===== src/rtl/demux_pkg.sv =====
// rtl/demux_pkg.sv - shared select encoding and defaults for the 1:2 stream demux
package demux_pkg;

    // Same select encoding as the 2:1 datapath mux
    localparam logic SEL_A = 1'b0;
    localparam logic SEL_B = 1'b1;

    localparam int DEFAULT_WIDTH = 32;

endpackage


===== src/rtl/stream_fifo.sv =====
// rtl/stream_fifo.sv - small synchronous FIFO with registered occupancy and zeroed empty head
module stream_fifo #(
    parameter  int WIDTH = 32,
    parameter  int DEPTH = 2,
    localparam int CW    = $clog2(DEPTH) + 1,
    localparam int PW    = $clog2(DEPTH)
) (
    input  logic             clk,
    input  logic             rst_n,
    input  logic             push,
    input  logic [WIDTH-1:0] push_data,
    output logic             full,
    input  logic             pop,
    output logic             head_valid,
    output logic [WIDTH-1:0] head_data,
    output logic [CW-1:0]    count
);

    logic [WIDTH-1:0] mem [DEPTH];
    logic [PW-1:0]    wr_ptr;
    logic [PW-1:0]    rd_ptr;
    logic             do_push;
    logic             do_pop;

    // A full FIFO never takes a push, even if it is popped in the same cycle
    assign full       = (count == CW'(DEPTH));
    assign head_valid = (count != '0);
    assign do_push    = push && !full;
    assign do_pop     = pop && head_valid;
    assign head_data  = head_valid ? mem[rd_ptr] : '0;

    // Pointers wrap modulo DEPTH; count tracks net push/pop per cycle
    always_ff @(posedge clk or negedge rst_n) begin
        if (!rst_n) begin
            wr_ptr <= '0;
            rd_ptr <= '0;
            count  <= '0;
        end else begin
            if (do_push) begin
                wr_ptr <= wr_ptr + PW'(1);
            end
            if (do_pop) begin
                rd_ptr <= rd_ptr + PW'(1);
            end
            case ({do_push, do_pop})
                2'b10:   count <= count + CW'(1);
                2'b01:   count <= count - CW'(1);
                default: count <= count;
            endcase
        end
    end

    // Storage needs no reset: the head is masked to zero whenever count is zero
    always_ff @(posedge clk) begin
        if (do_push) begin
            mem[wr_ptr] <= push_data;
        end
    end

endmodule


===== src/rtl/demux_1to2_stream.sv =====
// rtl/demux_1to2_stream.sv - registered 1:2 stream demux steering each beat to A or B by in_sel
module demux_1to2_stream
    import demux_pkg::*;
#(
    parameter  int WIDTH = DEFAULT_WIDTH,
    parameter  int DEPTH = 2,
    localparam int CW    = $clog2(DEPTH) + 1
) (
    input  logic             clk,
    input  logic             rst_n,
    input  logic             in_valid,
    output logic             in_ready,
    input  logic             in_sel,
    input  logic [WIDTH-1:0] in_data,
    output logic             a_valid,
    input  logic             a_ready,
    output logic [WIDTH-1:0] a_data,
    output logic             b_valid,
    input  logic             b_ready,
    output logic [WIDTH-1:0] b_data,
    output logic [CW-1:0]    a_count,
    output logic [CW-1:0]    b_count
);

    logic full_a;
    logic full_b;
    logic push_a;
    logic push_b;
    logic accept;

    // Ready looks only at the selected side's occupancy, never at the consumers' ready
    assign in_ready = (in_sel == SEL_B) ? !full_b : !full_a;
    assign accept   = in_valid && in_ready;
    assign push_a   = accept && (in_sel == SEL_A);
    assign push_b   = accept && (in_sel == SEL_B);

    stream_fifo #(
        .WIDTH (WIDTH),
        .DEPTH (DEPTH)
    ) u_fifo_a (
        .clk        (clk),
        .rst_n      (rst_n),
        .push       (push_a),
        .push_data  (in_data),
        .full       (full_a),
        .pop        (a_ready),
        .head_valid (a_valid),
        .head_data  (a_data),
        .count      (a_count)
    );

    stream_fifo #(
        .WIDTH (WIDTH),
        .DEPTH (DEPTH)
    ) u_fifo_b (
        .clk        (clk),
        .rst_n      (rst_n),
        .push       (push_b),
        .push_data  (in_data),
        .full       (full_b),
        .pop        (b_ready),
        .head_valid (b_valid),
        .head_data  (b_data),
        .count      (b_count)
    );

endmodule

===== config.mk =====
export PLATFORM = asap7
export DESIGN_NAME = demux_1to2_stream
export DESIGN_NICKNAME = d
export VERILOG_FILES = /design/src/rtl/demux_pkg.sv /design/src/rtl/stream_fifo.sv /design/src/rtl/demux_1to2_stream.sv
export SDC_FILE = /design/constraint.sdc
export NUM_CORES = 1
export LEC_CHECK = 0
export ABC_CLOCK_PERIOD_IN_PS = 245
export BUFFER_PORTS_ARGS = -buffer_cell BUFx3_ASAP7_75t_R
export CORE_MARGIN = 0.5
export CORE_UTILIZATION = 57
export CORNER = TC
export DETAILED_ROUTE_END_ITERATION = 16
export PLACE_DENSITY = 0.81
export SETUP_SLACK_MARGIN = 2.0
export SLEW_MARGIN = 30
export SYNTH_ARGS = -nofsm -noshare
export SYNTH_HDL_FRONTEND = slang
export SYNTH_SLANG_ARGS = --single-unit
export TNS_END_PERCENT = 20

===== constraint.sdc =====
# times in ps, capacitances in fF
create_clock -name clk -period 245 [get_ports clk]
set_input_delay 36.75 -clock clk [delete_from_list [all_inputs] [get_ports clk]]
set_output_delay 36.75 -clock clk [all_outputs]
set_load 3 [all_outputs]

# After elaboration in Yosys (flattened, before gate mapping)
# Memory sizes are Yosys's and may differ from the RTL's.
# Index checks and enable logic that the tools add are counted.
[word_totals]
reg_bits = 8
ramBits = 128
inputBits = 38
output_inout_bits = 71
wordCells = 45
mem_count = 2
[memory_table]
columns = ["memory", "words", "word_bits", "read_ports", "rd_clocked_by_memory_dff", "write_ports", "line_no", "source"]
rows = [
  ["u_fifo_a.mem", 2, 32, 1, 0, 1, "stream_fifo.sv:19", "logic [WIDTH-1:0] mem [DEPTH];"],
  ["u_fifo_b.mem", 2, 32, 1, 0, 1, "stream_fifo.sv:19", ""],
]
[classes]
n_addsub = 8
eq_ne = 6
muxes = 9
n_bitwise = 1
n_reduce_logical = 13
[ops]
columns = ["cell", "n"]
rows = [
  ["$mux 32", 2],
  ["$eq 2x2->1 const B", 4],
  ["$pmux 2 s2", 2],
  ["$reduce_bool 2->1", 4],
  ["$logic_and 1x1->1", 7],
  ["$mux 1", 5],
  ["$add 1x1->1 const B", 4],
  ["$add 2x1->2 const B", 2],
  ["$eq 2x1->1 const B", 2],
  ["$sub 2x1->2 const B", 2],
  ["$logic_not 1->1", 2],
  ["$not 1->1", 1],
]

# Depth between registers and ports, before layout
# Gate-level depths: netlist (run 1).
[logic_depth]
word_depth = 8
mapped_depth = 7
depth_no_buf = 4

# Cells and area by module
# From an unflattened synthesis (run 1), not the netlist that was laid out.
[hier_totals]
hier_cells = 683
hier_area_um2 = 91.373
[modules_own_cells]
columns = ["module", "instances", "cells_per_inst", "area_per_inst_um2", "seq_area_each_um2"]
rows = [
  ["stream_fifo", 2, 338, 45.431, 20.179],
  ["demux_1to2_stream", 1, 7, 0.510, 0.000],
]

# Worst setup path before layout (run 1)
# OpenSTA, ideal clock, no wires.
[synth_path]
path_type = "register to register"
from = "register u_fifo_a.count[0]"
to = "memory u_fifo_a.mem[1][10]"
setup_time_ps = 20.0
t_arrival_ps = 222.1
required_time_ps = 225.0
setup_slack_ps = 2.9
path_stages_with_launch = 6
n_path_buf = 1
synth_period_minus_slack_ps = 242.1
cell_sequence = "DFFASRHQNx1 > INVx2 > OA211x2 > NAND2x1 > BUFx2 > AO21x1"
[synth_via]
elab_chain_cells = 8
[synth_lines]
columns = ["item", "line_no", "source"]
rows = [
  ["start: declaration", "stream_fifo.sv:16", "output logic [CW-1:0] count"],
  ["start signal: assignment", "stream_fifo.sv:46", "2'b10: count <= count + CW'(1);"],
  ["start signal: assignment", "stream_fifo.sv:47", "2'b01: count <= count - CW'(1);"],
  ["start signal: assignment", "stream_fifo.sv:48", "default: count <= count;"],
  ["$eq 2x2->1 (*)", "stream_fifo.sv:26", "assign full = (count == CW'(DEPTH));"],
  ["$logic_not 1->1 (*)", "stream_fifo.sv:28, demux_1to2_stream.sv:32", ""],
  ["$mux 1", "demux_1to2_stream.sv:32", "assign in_ready = (in_sel == SEL_B) ? !full_b : !full_a;"],
  ["$logic_and 1x1->1", "demux_1to2_stream.sv:33", "assign accept = in_valid && in_ready;"],
  ["$logic_and 1x1->1", "demux_1to2_stream.sv:34", "assign push_a = accept && (in_sel == SEL_A);"],
  ["$logic_and 1x1->1 (*)", "stream_fifo.sv:28", "assign do_push = push && !full;"],
  ["$mux 1 (*)", "stream_fifo.sv:55", "if (do_push) begin"],
  ["$mux 1 (not written as such) (*)", "stream_fifo.sv:56", "mem[wr_ptr] <= push_data;"],
  ["end: declaration", "stream_fifo.sv:19", ""],
]
# Every way passes the cells marked *; elsewhere a longest branch is shown, timed or not.

# Final worst setup path (run 1)
[layout_path]
from = "register u_fifo_a.rd_ptr"
to = "output port a_data[30]"
[layout_via]
elab_chain_cells = 2
[layout_lines]
columns = ["item", "line_no", "source"]
rows = [
  ["start: declaration", "stream_fifo.sv:21", "logic [PW-1:0] rd_ptr;"],
  ["start signal: assignment", "stream_fifo.sv:43", "rd_ptr <= rd_ptr + PW'(1);"],
  ["$mem_v2 2x32", "-", ""],
  ["$mux 32", "stream_fifo.sv:30", "assign head_data = head_valid ? mem[rd_ptr] : '0;"],
  ["end: declaration", "demux_1to2_stream.sv:17", "output logic [WIDTH-1:0] a_data,"],
]
# No other way between the ends.

==> results of run 1 <==
-- cells in the mapped netlist (all sizes together) --
library cell / count / share of area (%)
AND2: 3 / 0.29
OA21: 33 / 3.7
INV: 105 / 5.2
XOR2: 1 / 0.18
AO21: 101 / 9.9
NAND2: 104 / 10
OR2: 1 / 0.097
TIEHI: 1 / 0.048
AO211: 1 / 0.26
OR3: 2 / 0.19
BUF: 56 / 5.7
AO221: 1 / 0.16
DFFASRHQN: 8 / 3.4
DFFHQN: 128 / 41
NOR2: 33 / 3.2
AO32: 2 / 0.26
AND3: 69 / 6.7
XNOR2: 3 / 0.53
OA211: 67 / 8.7
OR4: 1 / 0.11
-- per-stage QoR --
step	power [mW]	hold WS, ps	cell area (sq um)	utilization, %	TNS, ps
2_1_floorplan	2.76	15.6	90.5	-	0
3_3_place_gp	3.11	33.2	100	64.3	0
3_5_place_dp	3.14	33.1	100	64.3	0
4_1_cts	4.00	1.19	115	73.6	-4083
5_1_grt	4.21	0.785	117	75.0	-4783
6_report	4.09	3.04	117	75.0	-4156
-- area by class of cell --
| type | instances | area, sq um |
|---|---|---|
| tie cells | 8 | 0.350 |
| multi-input cells | 422 | 40.2 |
| inverters | 105 | 4.69 |
| fillers | 686 | 38.9 |
| clock inverters | 3 | 0.219 |
| well taps | 92 | 2.68 |
| repair buffers | 223 | 23.0 |
| flip-flops and latches | 136 | 40.4 |
| clock buffers | 29 | 5.16 |
-- placed cells by master (no fill, tap or decap) --
cell           n
BUFx4f         8
INVx2          2
XOR2x2         1
BUFx4          4
AO21x2         8
NAND2x1      101
BUFx12f        2
TIEHIx1        8
OR2x2          1
OA211x2       67
AO32x1         2
OR3x1          2
DFFASRHQNx1    8
NAND2x2        3
OR4x1          1
AO211x2        1
INVx4          1
OA21x2        33
BUFx6f        57
INVx3          4
NOR2x1        33
BUFx10        28
INVx1        101
XNOR2x2        3
AO221x1        1
AO21x1        93
DFFHQNx1     128
AND2x2         3
BUFx2         76
AND3x1        69
BUFx3         77
-- power by group --
| group | switching (mW) | leakage, nW | internal, mW |
|---|---|---|---|
| logic | 0.894 | 68.6 | 1.05 |
| clock network | 0.254 | 7.68 | 0.422 |
| registers | 0.213 | 30.7 | 1.26 |
-- flip-flops by register name, summed over array words and instances (netlist names) --
name,flops
u_fifo_b.rd_ptr,1
u_fifo_a.count,2
u_fifo_b.wr_ptr,1
u_fifo_a.wr_ptr,1
u_fifo_b.mem,64
u_fifo_a.mem,64
u_fifo_a.rd_ptr,1
u_fifo_b.count,2
-- worst max-delay path: cells and delay by family (launching register included) --
kind            cells  cell delay (ps)
compound gates      1               43
buf+inv             3               84
flops               1               61
-- worst paths after layout --
check / end / cells past startpoint
worst max-delay path: a_data[30] / 4
worst min-delay path: u_fifo_a.count[1] / 4
worst max register to register: u_fifo_b.mem[1][17] / 6
worst min register to register: u_fifo_a.mem[1][4] / 2
max in group asynchronous: u_fifo_a.wr_ptr / 5
min in group asynchronous: u_fifo_b.count[1] / 5
-- logic make-up (layout without fill, tap and decap cells) --
family / count (synthesis) / count (layout) / share of synthesized area [%]
compound gates: 205 / 205 / 23.0
xor+xnor: 4 / 4 / 0.711
buf+inv: 161 / 360 / 10.9
flops: 136 / 136 / 44.7
other cells: 1 / 8 / 0.0485
simple gates: 213 / 213 / 20.7
-- repair_timing --
action / in CTS / in global routing
hold buffers: 74 / 1
setup buffers: 4 / 4
endpoints found under the setup margin: 70 / 134
resized for setup: 60 / 25
pin swaps: 0 / 0
hold endpoints to repair: 140 / 1
cloned: 7 / 4
-- metal layers --
metal  GRT usage, %  vias up  wire length [um]
M6                0        0                 0
M2             28.7     3715               664
M5             3.10        0                58
M3             27.9      553              1040
M4             4.45       88               266
M7                0        -                 0
M1                -     2739                 -
==> qor.yml, run 1 <==
yosys:
  synth-seq-cells: 136
  synth-seq-area-share_pct: 44.7
  synth.cell_area_sq_um: 90.2
  synth_cell_types: 25
  yosysWarnings: 1
  syn-instance-count: 720
  syn_area_per_cell_sq_um: 0.125
clocking:
  numCtsBuffers: 17
  clk_latency_ps: 84
  clk_pin_slew_worst_paths_ps: 15
  cts_max_level: 4
  ctsLongestPathBuffers: 2
  cts_root_buf: "BUFx4"
  clkSinkCount: 136
  cts_tree: "built"
global_route:
  grt_pass1_vias: 6665
  grt_max_degree: 40
  grt_pass1_wl_mm: 3.06
  grt.total_usage_pct: 13.2
  grt_overflow: 0
worst_setup_path:
  arrival_ps: 278
  crit_top_cell: "BUFx6f"
  crit_fanout: 19
  r2r_slack_ps: 0.3
  critPathLaunch: "u_fifo_a.rd_ptr"
  cpMaxStageDelayCell: "DFFASRHQNx1"
  cp-start-kind: "flip-flop"
  crit_chain: "BUFx6f > BUFx4 > OA211x2 > BUFx6f"
  required_ps: 208
  endpoint_kind: "output port"
  r2r_start: "u_fifo_b.count[1]"
  critPathKind: "flip-flop to output port"
  slowest_delay_ps: 61
place:
  preCtsSetupSlack_ps: 7.86
  gp_congestion: 0.537
  placed_cells: 892
  port_buffers: 108
  dp_hpwl_mm: 1.14
routing:
  first_pass_iters: 4
  drtIter0Drc: 197
  drc: 0
  drt-total-wl_mm: 2.03
  via_per_inst: 6.97
  drtAntennaViolNets: 0
  vias: 7095
  routedWlPerCell_um: 1.99
die:
  die_y_um: 13.6
  initial_utilization_pct: 58.0
  die_area_sq_um: 184
  die_w_um: 13.6
  io_pins: 109
  rows: 46
  core_sq_um: 156
sta:
  clock.fmax_mhz: 3180
  drv_slew: 0
  setup_viol: 70
  finalCriticalPeriod_ps: 315
  fin_ws_ps: -69.7
  period_share_pct: 128
  worstMarginPinSlew_ps: 72.1
  relSlewSlack_pct: 77.5
  skew_ps: 6.16
  hold_violations: 0
  rsz0062_at_grt: "yes"
final_layout:
  nets: 951
  n_antenna_cell: 0
  area_growth_syn_to_layout_pct: 29.3
  drive_above_1_share_pct: 40.9
  final_cells: 1018
run_status:
  violations: "setup timing"
  status: "finished with violations"
hold_path:
  min_path_type: "primary input to flip-flop"
  worstHoldStart: "in_sel"
power:
  vdd_drop_max_v: 0.00981
  power.density_nw_per_um2: 35100
  p_leak_nw: 107
job:
  cap_violations: 0
No activity file was read; power rests on OpenSTA's default activity.
==> run 2: changes to the inputs <==
--- a/config.mk
+++ b/config.mk
@@ -5,7 +5,7 @@
 export SDC_FILE = /design/constraint.sdc
 export NUM_CORES = 1
 export LEC_CHECK = 0
-export ABC_CLOCK_PERIOD_IN_PS = 245
+export ABC_CLOCK_PERIOD_IN_PS = 360
 export BUFFER_PORTS_ARGS = -buffer_cell BUFx3_ASAP7_75t_R
 export CORE_MARGIN = 0.5
 export CORE_UTILIZATION = 57
==> constraint.sdc (replaced) <==
# times in ps, capacitances in fF
create_clock -name clk -period 360 [get_ports clk]
set_input_delay 54 -clock clk [delete_from_list [all_inputs] [get_ports clk]]
set_output_delay 54 -clock clk [all_outputs]
set_load 3 [all_outputs]
==> run 2 against run 1 <==
Net effect: the flow now finishes without violations; global-route usage shrank 1.5 points; critical path type unchanged; final cell count shrank 5.9%; clock skew shrank 1.4 ps; via count shrank 7.7%; register-to-register slack gained 63 ps; hold slack gained 8.9 ps; sequential power shrank 32%; cell area shrank 8.3%; non-clock buffer count shrank 59; first-iteration DRC count shrank 37%; highest routed layer unchanged; die area is the same.
==> qor.yml, run 2 (synthesis results as in run 1) <==
run_status:
  status: "complete, no violations"
power:
  power.density_nw_per_um2: 23800  # -32%
  total_power_mw: 2.54  # -38%
  p_leak_nw: 91.4  # -14%
  vdd_drop_max_v: 0.00773  # -21%
routing:
  drtAntennaViolNets: 0  # unchanged
  drc: 0  # unchanged
  via_per_inst: 6.84  # -1.9%
  drt-total-wl_mm: 1.68  # -17%
  first_pass_iters: 3  # -1
  drtIter0Drc: 124  # -37%
  vias: 6551  # -7.7%
  routedWlPerCell_um: 1.76  # -12%
final_layout:
  final_cells: 958  # -5.9%
  design_area_sq_um: 107  # -8.3%
  nets: 892  # -6.2%
  drive_above_1_share_pct: 36.5  # -4.4 points
  final_util_pct: 68.8  # -6.2 points
  layout_commonest_cell: "DFFHQNx1"
  n_antenna_cell: 0  # unchanged
  area_growth_syn_to_layout_pct: 18.6
  largest_registers: "u_fifo_a.mem: 64 flops, u_fifo_b.mem: 64 flops"
  layout_common_cells: "DFFHQNx1 (128), BUFx3 (125), NAND2x1 (104)"
clocking:
  cts_tree: "built"
  clk_pin_slew_worst_paths_ps: 14  # about the same
  cts_root_buf: "BUFx4"
  ctsLongestPathBuffers: 2  # unchanged
  clkSinkCount: 136  # unchanged
  numCtsBuffers: 17  # unchanged
  cts_max_level: 4  # unchanged
  clk_latency_ps: 82  # -2 ps
global_route:
  grt.total_usage_pct: 11.7  # -1.5 points
  grt_max_degree: 66  # +65%
  grt_pass1_vias: 6184  # -7.2%
  grt_pass1_wl_mm: 2.77  # -9.6%
  grt_overflow: 0  # unchanged
worst_setup_path:
  crit_fanout: 65  # +46
  crit_chain: "BUFx8 > NAND2x1 > OA211x2 > BUFx3"
  cp-start-kind: "flip-flop"
  r2r_end: "u_fifo_a.mem[1][18]"
  worst-path-buf-inv: 2  # -1
  endpoint_kind: "output port"
  required_ps: 306  # +98 ps
  r2r_slack_ps: 63  # +63 ps
  cp_top_family: "buffers and inverters"
  slowest_delay_ps: 57  # -4 ps
  cp.depth: 4  # unchanged
  r2r_start: "u_fifo_a.count[0]"
  arrival_ps: 296  # +18 ps
  cpMaxStageDelayCell: "DFFASRHQNx1"
  rr_worst_depth: 7  # +1
  critPathKind: "flip-flop to output port"
die:
  die_y_um: 13.6  # unchanged
  die_w_um: 13.6  # unchanged
  initial_utilization_pct: 58.0  # unchanged
  die_area_sq_um: 184  # unchanged
  rows: 46  # unchanged
  io_pins: 109  # unchanged
  core_sq_um: 156  # unchanged
place:
  gp_congestion: 0.543  # +1.2%
  preCtsSetupSlack_ps: 73.4  # +65.5 ps
  dpl_cell_area_sq_um: 99.2  # -0.90%
  placed_cells: 889  # -0.34%
  port_buffers: 108  # unchanged
  dp_hpwl_mm: 1.15  # +0.98%
sta:
  hold_violations: 0  # unchanged
  fin_ws_ps: 9.80  # +79.5 ps
  whs_ps: 12.0  # +8.91 ps
  skew_ps: 4.79  # -1.37 ps
  worstMarginPinSlew_ps: 127  # +55.1 ps
  rsz0062_at_grt: "yes"
  clock.fmax_mhz: 2860
  setup_viol: 0  # -100%
  period_share_pct: 97.3
  setup_tns_ps: 0  # +4156 ps
  relSlewSlack_pct: 60.3  # -17 points
  finalCriticalPeriod_ps: 350
  drv_slew: 0  # unchanged
hold_path:
  min_path_type: "primary input to flip-flop"
  worstHoldStart: "in_data[22]"
  whs_endpoint: "u_fifo_b.mem[0][22]"
  hold_depth: 3  # -1
job:
  cap_violations: 0  # unchanged
-- run 2: routing by layer --
metal	vias up	global-route usage (%)	wire length, um
M1	2620	-	-
M2	3469	25.5	605
M3	381	24.4	860
M4	81	3.90	166
M5	0	3.26	50
M6	0	0	0
M7	-	0	0
-- run 2: area by class of cell --
class / count / area [sq um]
Sequential cell: 136 / 40.4
Fill cell: 794 / 48.6
Multi-Input combinational cell: 422 / 40.0
Inverter: 105 / 4.65
Clock buffer: 31 / 4.96
Timing Repair Buffer: 164 / 14.0
Tap cell: 92 / 2.68
Tie cell: 8 / 0.350
-- run 2: timing repair --
| action | 4_1_cts | 5_1_grt |
|---|---|---|
| setup endpoints to repair | 0 | 37 |
| hold buffers | 36 | 1 |
| gates resized for setup | 0 | 1 |
| endpoints found under the hold margin | 73 | 1 |
| setup buffers | 0 | 1 |
-- run 2: how the worst max path moves through the flow --
stage / startpoint / endpoint
5_1_grt: u_fifo_b.count[0] / b_data[16]
4_1_cts: u_fifo_a.count[0] / a_data[17]
2_1_floorplan: u_fifo_a.rd_ptr / a_data[2]
6_report: u_fifo_b.rd_ptr / b_data[20]
3_5_place_dp: u_fifo_a.count[0] / u_fifo_a.mem[1][16]
3_3_place_gp: in_sel / u_fifo_a.mem[1][23]
-- run 2: worst register-to-register path: cells and delay by family (launching register included) --
kind | cells | stage delay, ps
compound gates | 2 | 69
simple gates | 1 | 26
flops | 1 | 68
buf+inv | 4 | 119
-- run 2: where the power goes --
part / internal, mW / total [mW] / switching, mW / leakage (nW)
clock: 0.267 / 0.431 / 0.164 / 6.97
sequential: 0.859 / 1.00 / 0.144 / 30.7
combinational: 0.564 / 1.11 / 0.545 / 53.8
total: 1.69 / 2.54 / 0.854 / 91.4
==> run 3: changes to the inputs <==
--- a/config.mk
+++ b/config.mk
@@ -7,6 +7,7 @@
 export LEC_CHECK = 0
 export ABC_CLOCK_PERIOD_IN_PS = 360
 export BUFFER_PORTS_ARGS = -buffer_cell BUFx3_ASAP7_75t_R
+export CORE_ASPECT_RATIO = 1.75
 export CORE_MARGIN = 0.5
 export CORE_UTILIZATION = 57
 export CORNER = TC
==> run 3 against run 2 <==
Net effect: die area is 0.53% higher; global-route usage is 0.86 points higher; clock skew is 1.4 ps higher; via count is 3.5% higher; sequential power hardly changed.
==> qor.yml, run 3 (synthesis results as in run 1) <==
sta:
  hold_violations: 0  # unchanged
  clock.fmax_mhz: 2880  # +1.0%
  setup_viol: 0  # unchanged
  worstMarginPinSlew_ps: 114  # -12.7 ps
  setup_tns_ps: 0  # unchanged
  relSlewSlack_pct: 64.2  # +4.0 points
  rsz0062_at_grt: "no"
  drv_slew: 0  # unchanged
  finalCriticalPeriod_ps: 347  # -3.56 ps
  skew_ps: 6.23  # +1.44 ps
  period_share_pct: 96.3  # -0.99 points
routing:
  drtAntennaViolNets: 0  # unchanged
  wl_m3_mm: 1.10  # +28%
  wl_m2_um: 600  # -0.83%
  drc: 0  # unchanged
  drtIter0Drc: 211  # +70%
  m4_length_um: 139  # -16%
  via_per_inst: 6.82  # -0.32%
  drt-total-wl_mm: 1.89  # +12%
  vias: 6782  # +3.5%
  first_pass_iters: 3  # unchanged
  routedWlPerCell_um: 1.90  # +8.3%
die:
  die_area_sq_um: 185  # +0.53%
  io_pins: 109  # unchanged
  die_w_um: 10.5  # -23%
  rows: 61  # +33%
  initial_utilization_pct: 58.0  # about the same
  core_sq_um: 156  # about the same
  die_y_um: 17.6  # +30%
clocking:
  clk_pin_slew_worst_paths_ps: 16  # +2 ps
  cts_root_buf: "BUFx4"
  ctsLongestPathBuffers: 2  # unchanged
  clk_latency_ps: 83  # about the same
  cts_tree: "built"
  numCtsBuffers: 17  # unchanged
  clkSinkCount: 136  # unchanged
  cts_max_level: 4  # unchanged
place:
  gp_congestion: 0.544  # +0.18%
  dp_hpwl_mm: 1.31  # +14%
  port_buffers: 108  # unchanged
  dpl_cell_area_sq_um: 100  # +1.2%
power:
  vdd_drop_max_v: 0.00746  # -3.6%
  p_leak_nw: 94.4  # +3.3%
  total_power_mw: 2.62  # +3.1%
  power.density_nw_per_um2: 23900  # +0.71%
global_route:
  grt_pass1_vias: 6310  # +2.0%
  grt_max_degree: 53  # -20%
  grt.total_usage_pct: 12.6  # +0.86 points
  grt_pass1_wl_mm: 2.96  # +6.9%
  grt_overflow: 0  # unchanged
hold_path:
  min_path_type: "primary input to flip-flop"
  worstHoldStart: "a_ready"
  whs_endpoint: "u_fifo_a.count[1]"
  hold_depth: 3  # unchanged
final_layout:
  drive_above_1_share_pct: 37.0  # +0.51 points
  n_antenna_cell: 0  # unchanged
  design_area_sq_um: 110  # +2.4%
  layout_common_cells: "BUFx3 (128), DFFHQNx1 (128), NAND2x1 (104)"
  area_growth_syn_to_layout_pct: 21.4
  largest_registers: "u_fifo_a.mem: 64 flops, u_fifo_b.mem: 64 flops"
  nets: 899  # +0.78%
worst_setup_path:
  rr_worst_depth: 7  # unchanged
  cpMaxStageDelayCell: "DFFASRHQNx1"
  crit_chain: "NAND2x1 > BUFx3 > OA211x2 > BUFx3"
  crit_top_cell: "BUFx3"
  slowest_delay_ps: 71  # +14 ps
  cp_top_family: "flip-flops"
  worst-path-buf-inv: 2  # unchanged
  required_ps: 306  # about the same
  r2r_end: "u_fifo_b.mem[0][4]"
  crit_fanout: 34  # -48%
  critPathKind: "flip-flop to output port"
  r2r_slack_ps: 62  # about the same
  arrival_ps: 293  # -4 ps
  endpoint_kind: "output port"
  r2r_start: "u_fifo_b.count[0]"
  cp-start-kind: "flip-flop"
job:
  cap_violations: 0  # unchanged
run_status:
  status: "complete, no violations"
-- run 3: cell types whose count changed in the layout (fill, tap and decap cells not counted), sizes merged --
cell / previous run / this run
BUF: 195 / 196
INV: 105 / 111
-- run 3: what timing repair did --
action / in CTS / in global routing
gates resized for setup: 0 / 0
setup endpoints to repair: 14 / 64
hold endpoints to repair: 56 / 5
hold buffers: 32 / 3
setup buffers: 2 / 8
-- run 3: worst max path at each step --
stage,start,endpoint,slack (ps),depth (start not counted)
2_1_floorplan,u_fifo_a.rd_ptr,a_data[2],118,4
3_3_place_gp,u_fifo_b.count[1],u_fifo_b.mem[1][31],87,4
3_5_place_dp,u_fifo_b.count[1],u_fifo_b.mem[1][27],83,4
4_1_cts,u_fifo_b.count[0],b_data[24],3,4
5_1_grt,u_fifo_a.count[1],a_data[1],4,4
6_report,u_fifo_b.count[0],b_data[19],13,4
-- run 3: cell type report --
class,instances,area [sq um]
Multi-Input combinational cell,422,40.0
Fill cell,826,46.1
Clock buffer,25,5.07
Tap cell,122,3.56
Clock inverter,6,0.569
Timing Repair Buffer,171,14.9
Sequential cell,136,40.4
Tie cell,8,0.350
Inverter,105,4.65
-- run 3: routing by layer --
metal  up-vias  share of wire, %  track usage [%]
M1        2634                 -                -
M2        3676                32             24.7
M3         401                58             29.9
M4          71               7.3             2.53
M5           0               2.7             3.27
M6           0                 0                0
M7           -                 0                0
-- run 3: stage by stage --
| step | hold WS [ps] | worst slack [ps] | util, % | cells |
|---|---|---|---|---|
| floorplan | 32.8 | 118 | - | 727 |
| global placement | 50.8 | 87.1 | 64.5 | 919 |
| detailed placement | 51.4 | 82.7 | 64.5 | 919 |
| CTS | 0.204 | 3.40 | 69.8 | 984 |
| global route | 0.466 | 4.27 | 70.4 | 995 |
| finish | 2.37 | 13.4 | 70.4 | 995 |
-- run 3: power by group --
group / switching [mW] / total [mW] / internal, mW
sequential: 0.146 / 1.00 / 0.858
clock: 0.184 / 0.483 / 0.299
combinational: 0.555 / 1.13 / 0.579
-- run 3: worst min-delay path, stage by stage --
cell	delay (ps)
BUFx3	15
INVx1	9
AO32x1	21
